==> config.mk <==
export PLATFORM = asap7
export DESIGN_NAME = uart_tx_param_flat
export DESIGN_NICKNAME = d
export VERILOG_FILES = /design/src/rtl/uart_tx_param_if.sv /design/src/rtl/uart_tx_param.sv /design/src/flat_wrapper.sv
export SDC_FILE = /design/constraint.sdc
export NUM_CORES = 1
export LEC_CHECK = 0
export BUFFER_PORTS_ARGS = -buffer_cell BUFx2_ASAP7_75t_R
export CORE_AREA = 1.2 1.2 10.5 10.7
export CORNER = WC
export CTS_CLUSTER_SIZE = 28
export DETAILED_ROUTE_END_ITERATION = 12
export DIE_AREA = 0 0 11.7 11.9
export GPL_TIMING_DRIVEN = 0
export PLACE_DENSITY = 0.59
export SLEW_MARGIN = 20
export SYNTH_ARGS = -nofsm -noshare
export SYNTH_HDL_FRONTEND = slang
export SYNTH_SLANG_ARGS = --single-unit
==> constraint.sdc <==
# times in ps, capacitances in fF
create_clock -name CLOCK_50 -period 1180 [get_ports CLOCK_50]
set_input_delay 177 -clock CLOCK_50 [delete_from_list [all_inputs] [get_ports CLOCK_50]]
set_output_delay 177 -clock CLOCK_50 [all_outputs]
set_load 5 [all_outputs]
==> src/rtl/uart_tx_param_if.sv <==
// Valid/ready handshake and serial-line bundle for uart_tx_param.
// The source side uses the master modport; the transmitter uses the slave modport.
interface uart_tx_param_if #(
  parameter int DATA_BITS = 8
);
  logic [DATA_BITS-1:0] tx_data;
  logic                 tx_valid;
  logic                 tx_ready;
  logic                 DataOut;
  logic                 charTX;
  logic                 busy;

  modport master (
    output tx_data, tx_valid,
    input  tx_ready, DataOut, charTX, busy
  );

  modport slave (
    input  tx_data, tx_valid,
    output tx_ready, DataOut, charTX, busy
  );
endinterface

==> src/rtl/uart_tx_param.sv <==
// Parametrised UART transmitter: start bit, DATA_BITS data bits LSB first,
// optional odd/even parity and one or two stop bits, each held for CLK_DIV clocks.
module uart_tx_param #(
  parameter int CLK_DIV   = 434,
  parameter int DATA_BITS = 8,
  parameter int PARITY    = 0,
  parameter int STOP_BITS = 1
) (
  input  logic             CLOCK_50,
  input  logic             reset,
  uart_tx_param_if.slave   bus
);

  localparam logic [2:0] S_IDLE  = 3'd0;
  localparam logic [2:0] S_START = 3'd1;
  localparam logic [2:0] S_DATA  = 3'd2;
  localparam logic [2:0] S_PAR   = 3'd3;
  localparam logic [2:0] S_STOP  = 3'd4;

  localparam logic [15:0] LP_DIV_LAST  = 16'(CLK_DIV - 1);
  localparam logic [15:0] LP_DIV_PRE   = 16'(CLK_DIV - 2);
  localparam logic [3:0]  LP_DATA_LAST = 4'(DATA_BITS - 1);
  localparam logic [3:0]  LP_STOP_LAST = 4'(STOP_BITS - 1);

  if ((CLK_DIV < 2) || (CLK_DIV > 65535) || (DATA_BITS < 5) || (DATA_BITS > 9) ||
      (PARITY < 0) || (PARITY > 2) || (STOP_BITS < 1) || (STOP_BITS > 2)) begin : g_param_check
    $error("uart_tx_param: illegal parameter value");
  end

  // Odd mode inverts the XOR so that the total count of ones including the parity bit is odd.
  function automatic logic f_parity(input logic [DATA_BITS-1:0] d);
    if (PARITY == 1) begin
      f_parity = ~(^d);
    end else begin
      f_parity = ^d;
    end
  endfunction

  logic [2:0]           r_state;
  logic [15:0]          r_timer;
  logic [3:0]           r_bit_idx;
  logic [DATA_BITS-1:0] r_shift;
  logic                 r_par_bit;
  logic                 r_data_out;
  logic                 r_char_tx;
  logic                 r_busy;

  logic w_ready;
  logic w_handshake;
  logic w_bit_end;

  assign w_ready     = (r_state == S_IDLE);
  assign w_handshake = bus.tx_valid && w_ready;
  assign w_bit_end   = (r_timer == LP_DIV_LAST);

  assign bus.tx_ready = w_ready;
  assign bus.DataOut  = r_data_out;
  assign bus.charTX   = r_char_tx;
  assign bus.busy     = r_busy;

  // Frame sequencer; DataOut is loaded with the level of the bit about to start.
  always_ff @(posedge CLOCK_50 or posedge reset) begin
    if (reset) begin
      r_state    <= S_IDLE;
      r_timer    <= 16'd0;
      r_bit_idx  <= 4'd0;
      r_shift    <= '0;
      r_par_bit  <= 1'b0;
      r_data_out <= 1'b1;
      r_char_tx  <= 1'b0;
      r_busy     <= 1'b0;
    end else begin
      r_char_tx <= (r_state == S_STOP) && (r_bit_idx == LP_STOP_LAST) && (r_timer == LP_DIV_PRE);

      if ((r_state == S_IDLE) || w_bit_end) begin
        r_timer <= 16'd0;
      end else begin
        r_timer <= r_timer + 16'd1;
      end

      case (r_state)
        S_IDLE: begin
          if (w_handshake) begin
            r_shift    <= bus.tx_data;
            r_par_bit  <= f_parity(bus.tx_data);
            r_bit_idx  <= 4'd0;
            r_data_out <= 1'b0;
            r_busy     <= 1'b1;
            r_state    <= S_START;
          end
        end
        S_START: begin
          if (w_bit_end) begin
            r_data_out <= r_shift[0];
            r_state    <= S_DATA;
          end
        end
        S_DATA: begin
          if (w_bit_end) begin
            r_shift <= r_shift >> 1;
            if (r_bit_idx == LP_DATA_LAST) begin
              r_bit_idx <= 4'd0;
              if (PARITY != 0) begin
                r_data_out <= r_par_bit;
                r_state    <= S_PAR;
              end else begin
                r_data_out <= 1'b1;
                r_state    <= S_STOP;
              end
            end else begin
              r_bit_idx  <= r_bit_idx + 4'd1;
              r_data_out <= r_shift[1];
            end
          end
        end
        S_PAR: begin
          if (w_bit_end) begin
            r_data_out <= 1'b1;
            r_state    <= S_STOP;
          end
        end
        S_STOP: begin
          if (w_bit_end) begin
            if (r_bit_idx == LP_STOP_LAST) begin
              r_bit_idx <= 4'd0;
              r_busy    <= 1'b0;
              r_state   <= S_IDLE;
            end else begin
              r_bit_idx <= r_bit_idx + 4'd1;
            end
          end
        end
        default: begin
          r_state    <= S_IDLE;
          r_bit_idx  <= 4'd0;
          r_data_out <= 1'b1;
          r_busy     <= 1'b0;
        end
      endcase
    end
  end

endmodule

==> src/flat_wrapper.sv <==
// flat-port wrapper written by rule: the top's interface ports become plain ports
module uart_tx_param_flat 
#(
  parameter int CLK_DIV   = 434,
  parameter int DATA_BITS = 8,
  parameter int PARITY    = 0,
  parameter int STOP_BITS = 1
)
  (CLOCK_50, reset, bus_tx_data, bus_tx_valid, bus_tx_ready, bus_DataOut, bus_charTX, bus_busy);
  uart_tx_param_if #(.DATA_BITS(DATA_BITS)) bus_i ();
  input  logic CLOCK_50;
  input  logic reset;
  input wire logic [$bits(bus_i.tx_data)-1:0] bus_tx_data;
  input wire logic [$bits(bus_i.tx_valid)-1:0] bus_tx_valid;
  output wire logic [$bits(bus_i.tx_ready)-1:0] bus_tx_ready;
  output wire logic [$bits(bus_i.DataOut)-1:0] bus_DataOut;
  output wire logic [$bits(bus_i.charTX)-1:0] bus_charTX;
  output wire logic [$bits(bus_i.busy)-1:0] bus_busy;
  assign bus_i.tx_data = bus_tx_data;
  assign bus_i.tx_valid = bus_tx_valid;
  assign bus_tx_ready = bus_i.tx_ready;
  assign bus_DataOut = bus_i.DataOut;
  assign bus_charTX = bus_i.charTX;
  assign bus_busy = bus_i.busy;
  uart_tx_param #(.CLK_DIV(CLK_DIV), .DATA_BITS(DATA_BITS), .PARITY(PARITY), .STOP_BITS(STOP_BITS)) u_core (.CLOCK_50(CLOCK_50), .reset(reset), .bus(bus_i));
endmodule
## Word level (Yosys, flattened, before mapping)

Cells that the tools add are included.

- Bits in registers: 34
- Latch bits: 0
- Memory bits (writable): 0
- ROM bits: 0
- Input port bits: 11
- Output and inout port bits: 4
- Logic and storage cells: 68
- Memories: 0

- Add/subtract/negate cells: 2
- Multipliers: 0
- Div/mod/pow operators: 0
- Magnitude comparators: 0
- Equality and inequality tests: 14
- Shifts and indexed selects: 0
- Muxes and demuxes: 28
- Bitwise operators: 3
- Reductions and logical operators: 14

Operators with widths:

| cell | count |
|---|---|
| $eq 16x9->1 const B | 2 |
| $mux 3 | 7 |
| $mux 4 | 5 |
| $add 16x1->16 const B | 1 |
| $mux 16 | 1 |
| $mux 8 | 2 |
| $pmux 4 s4 | 1 |
| $pmux 8 s2 | 1 |
| $pmux 3 s5 | 1 |
| $ne 2x1->1 const B | 5 |
| $mux 1 | 8 |
| $reduce_and 4->1 | 2 |
| $reduce_and 7->1 | 1 |
| $eq 3x2->1 const B | 2 |
| $pmux 1 s5 | 1 |
| $reduce_and 5->1 | 1 |
| $add 4x1->4 const B | 1 |
| $eq 4x3->1 const B | 1 |
| $logic_not 4->1 | 1 |
| $ne 2x2->1 const B | 2 |
| $eq 3x1->1 const B | 1 |
| $eq 3x3->1 const B | 1 |
| $logic_and 1x1->1 | 3 |
| $logic_not 3->1 | 1 |
| other kinds (7) | 9 |

## Depth between registers and ports, before layout

- Depth in word-level cells: 4
- Gate-level depth with buffers: 8
- Mapped depth without buffers: 5

## Worst setup path after synthesis

OpenSTA, ideal clock, no wires.

- Kind: register to register
- Start point: register u_core.r_timer[0]
- End point: register u_core.r_timer[15]
- Library setup time: 33.3 ps
- Arrival time: 439.2 ps
- Data required time: 1,146.7 ps
- Setup slack: 707.5 ps
- Cell stages (with the launch flop): 7
- Path buffers: 1
- Clock period less this slack: 472.5 ps
- Cell sequence: DFFASRHQNx1 -> BUFx6f -> OR5x1 -> OR4x1 -> OR4x1 -> XOR2x2 -> AND2x4

- Longest elaborated chain between the ends: 3
- Elaborated cells on any way between the ends: 4
- Classes of those cells: 1 x add/sub; 1 x eq/ne; 1 x mux; 1 x reduce/logical

RTL lines:

| what | line | RTL |
|---|---|---|
| start, declared | uart_tx_param.sv:40 | `logic [15:0] r_timer;` |
| start signal, assigned | uart_tx_param.sv:78 | `r_timer <= r_timer + 16'd1;` |
| branches (longest 2 deep; another with $add 16x1->16) | - |  |
| $mux 16 * | uart_tx_param.sv:75 | `if ((r_state == S_IDLE) \|\| w_bit_end) begin` |

Mark *: on every way between the ends.
A chain may end at the register's enable or synchronous reset.

## Worst setup path after layout

- Start point: register u_core.r_state[0]
- End point: output port bus_tx_ready

- Longest elaborated chain between the ends: 1

RTL lines:

| what | line | RTL |
|---|---|---|
| start, declared | uart_tx_param.sv:39 | `logic [2:0] r_state;` |
| start signal, assigned | uart_tx_param.sv:64 | `r_state <= S_IDLE;` |
| start signal, assigned | uart_tx_param.sv:89 | `r_state <= S_START;` |
| start signal, assigned | uart_tx_param.sv:95 | `r_state <= S_DATA;` |
| $logic_not 3->1 | uart_tx_param.sv:52 | `assign w_ready = (r_state == S_IDLE);` |
| end, declared | flat_wrapper.sv:15 | `output wire logic [$bits(bus_i.tx_ready)-1:0] bus_tx_ready;` |

Every way passes these cells.

==> flow_metrics.env <==
export IMPL_hp_class="reg2reg"
export IMPL_grt_use_total=0.0480
export IMPL_final_period_utilization=0.467
export IMPL_core_um2=84.8
export IMPL_synth_warnings=1
export IMPL_timing_hold_ws_ps=80.6
export IMPL_synth_common_cells="DFFASRHQNx1 (34), NAND2x1 (20), AND3x1 (19), NOR2x1 (14)"
export IMPL_cp_cell_sequence="BUFx2, AND3x1, BUFx2, BUFx2"
export IMPL_tightest_slew_ps=117
export IMPL_setup_viol=0
export IMPL_finalHoldViolCount=0
export IMPL_first_pass_iters=2
export IMPL_cts_tree="built"
export IMPL_dieArea_um2=139
export IMPL_leakage_nw=328
export IMPL_grt_pass1_vias=1956
export IMPL_path_max_fanout=10
export IMPL_die_w_um=11.7
export IMPL_dp_cells=320
export IMPL_drv_slew=0
export IMPL_ys_ff_latch=34
export IMPL_vias_per_cell=6.17
export IMPL_fin_skew_ps=11.6
export IMPL_ios=15
export IMPL_routed_via_count=2025
export IMPL_status="finished clean"
export IMPL_yosysMostFrequentCell="DFFASRHQNx1"
export IMPL_drtIter0Drc=47
export IMPL_m3_length_um=253
export IMPL_grt_max_degree=17
export IMPL_m4_length_um=33
export IMPL_clockBufferDepth=2
export IMPL_slew_limit_headroom=0.635
export IMPL_setup_worst_path_end_class="output pin"
export IMPL_synth_flop_cell="DFFASRHQNx1"
export IMPL_cts_root_buf="BUFx2"
export IMPL_layout_drive_gt1_share=0.269
export IMPL_tns_ps=0
export IMPL_clock_latency_ps=80
export IMPL_synth_area_um2=29.4
export IMPL_yosysTopAreaCell="DFFASRHQNx1"
export IMPL_max_stage_delay_ps=92
export IMPL_syn_to_final_growth_pct=19.1
export IMPL_p_sw_uw=49.8
export IMPL_nets=270
export IMPL_internal_power_uw=63.9
export IMPL_clockPowerShare=0.148
export IMPL_gp_congestion=0.554
export IMPL_arrival_ps=374
export IMPL_critPathMostFrequentCell="BUFx2"
export IMPL_fillCellCount=434
export IMPL_cts_setup_buffers=0
export IMPL_power_share_combinational=0.539
export IMPL_cellPowerDensity_nw_per_um2=3250
export IMPL_wl_per_cell_um=1.56
export IMPL_yosys_area_top_type_share=0.438
export IMPL_cts_repair_resized=0
export IMPL_syn_area_per_cell_um2=0.145
export IMPL_ctsHoldBuffers=0
export IMPL_initial_core_util=0.347
export IMPL_ys_seq_area_frac=0.438
export IMPL_synth_area_leaders="DFFASRHQNx1 (44%), NAND2x1 (5.9%), AND3x1 (5.7%)"
export IMPL_worstPathRequired_ps=1003
export IMPL_top_layer_used="M5"
export IMPL_m2Wirelength_um=216
export IMPL_ir_drop_uv=883
export IMPL_clk_pin_slew_ps=59
export IMPL_fin_cells=328
export IMPL_synth_cells=203
export IMPL_p_seq_frac=0.313
export IMPL_cts_sinks=34
export IMPL_synthDistinctLibCells=31
export IMPL_io_buffers=14
export IMPL_drc=0
export IMPL_detail_route_antenna_nets=0
export IMPL_grt_pass1_wl_um=892
export IMPL_wirelength_um=512
export IMPL_htreeDepth=2
export IMPL_cts_made_buffers=5
export IMPL_row_count=34
export IMPL_power_uw=114
export IMPL_dp_hpwl_um=389
export IMPL_min_period_ps=551
export IMPL_die_h_um=11.9
export IMPL_rsz0062_at_grt="false"
export IMPL_async_reset_ff_frac=1.00
export IMPL_netSwitchingFraction=0.437
export IMPL_timing_fmax_mhz=1820
export IMPL_critical_path_class="reg2out"
export IMPL_drv_cap=0
export IMPL_diodes=0
export IMPL_worst_setup_path_start_kind="register"
export IMPL_gr_total_overflow=0
export IMPL_crit_path_top_delay_cell="DFFASRHQNx1"
flip-flops by register name (all words and copies together) (netlist names):
| signal | count |
|---|---|
| u_core.r_timer | 16 |
| u_core.r_bit_idx | 4 |
| u_core.bus.DataOut | 1 |
| u_core.r_state | 3 |
| u_core.bus.charTX | 1 |
| u_core.bus.busy | 1 |
| u_core.r_shift | 8 |
power groups by stage:
stage	combinational, mW	clock, mW	sequential [mW]
finish	0.0615	0.0168	0.0357
detailed placement	0.0616	0	0.0364
global placement	0.0611	0	0.0364
CTS	0.0617	0.0172	0.0357
global route	0.0652	0.0179	0.0363
floorplan	0.0538	0	0.0357
metrics by stage:
| step | cell area, um^2 | util | worst slack (ps) |
|---|---|---|---|
| after global placement | 33.9 | 0.399 | 691 |
| after CTS | 35.0 | 0.413 | 628 |
| after detailed placement | 34.3 | 0.404 | 688 |
| after floorplan | 30.9 | - | 708 |
| after global routing | 35.0 | 0.413 | 614 |
| final | 35.0 | 0.413 | 629 |
cells by family after synthesis:
logic type      count (synthesis)  share of synthesized area
compound gates                 41                      0.169
xor+xnor                        4                     0.0218
buf+inv                        21                     0.0416
flops                          34                      0.438
other cells                     1                    0.00149
simple gates                  102                      0.328
per-layer routing:
metal,up-vias,global-route usage
M1,794,-
M2,1152,0.111
M4,10,0.0138
M3,69,0.0992
M5,0,0.00907
M7,-,0
M6,0,0
placed cells by master (no fill, tap or decap), types with 2 or more instances in the layout:
master / netlist / routed
NAND2x1: 20 / 20
BUFx10: 0 / 3
AND4x1: 8 / 8
OA211x2: 7 / 7
XOR2x2: 3 / 3
OA21x2: 2 / 2
TIEHIx1: 1 / 34
AO21x1: 12 / 12
OR2x2: 5 / 5
AOI21x1: 7 / 7
BUFx2: 7 / 26
OR3x1: 6 / 6
DFFASRHQNx1: 34 / 34
NOR2x1: 14 / 14
OR4x1: 6 / 6
AND2x2: 13 / 13
INVx1: 13 / 12
OAI21x1: 6 / 6
AND3x1: 19 / 19
NAND3x1: 3 / 3
AND5x1: 3 / 3
OR5x1: 2 / 2
AO31x2: 3 / 3
layout make-up:
| class | instances | area [um^2] | area share |
|---|---|---|---|
| plain buffers | 8 | 0.656 | 0.0187 |
| repair buffers | 16 | 1.43 | 0.0408 |
| multi-input cells | 147 | 15.3 | 0.435 |
| tie cells | 34 | 1.49 | 0.0424 |
| inverters | 13 | 0.583 | 0.0166 |
| clock inverters | 2 | 0.190 | 0.00541 |
| flip-flops and latches | 34 | 12.9 | 0.368 |
| well taps | 68 | 1.98 | 0.0566 |
| clock buffers | 6 | 0.569 | 0.0162 |
final timing paths:
check	from	to	slack, ps	cells past startpoint
hold reg to reg	u_core.r_shift[2]	u_core.r_shift[2]	81	1
max in group asynchronous	reset	u_core.bus.DataOut	1004	3
setup / recovery	u_core.r_state[0]	bus_tx_ready	629	4
hold / removal	u_core.r_shift[2]	u_core.r_shift[2]	81	1
setup reg to reg	u_core.r_timer[0]	u_core.r_timer[15]	675	6
min in group asynchronous	reset	u_core.r_timer[4]	92	2
critical path, delay by kind of cell (launching register included):
kind,cells,cell delay [ps]
AND/OR/NAND/NOR,1,47
buffers and inverters,3,152
flip-flops,1,92
(Power assumes the default switching activity.)
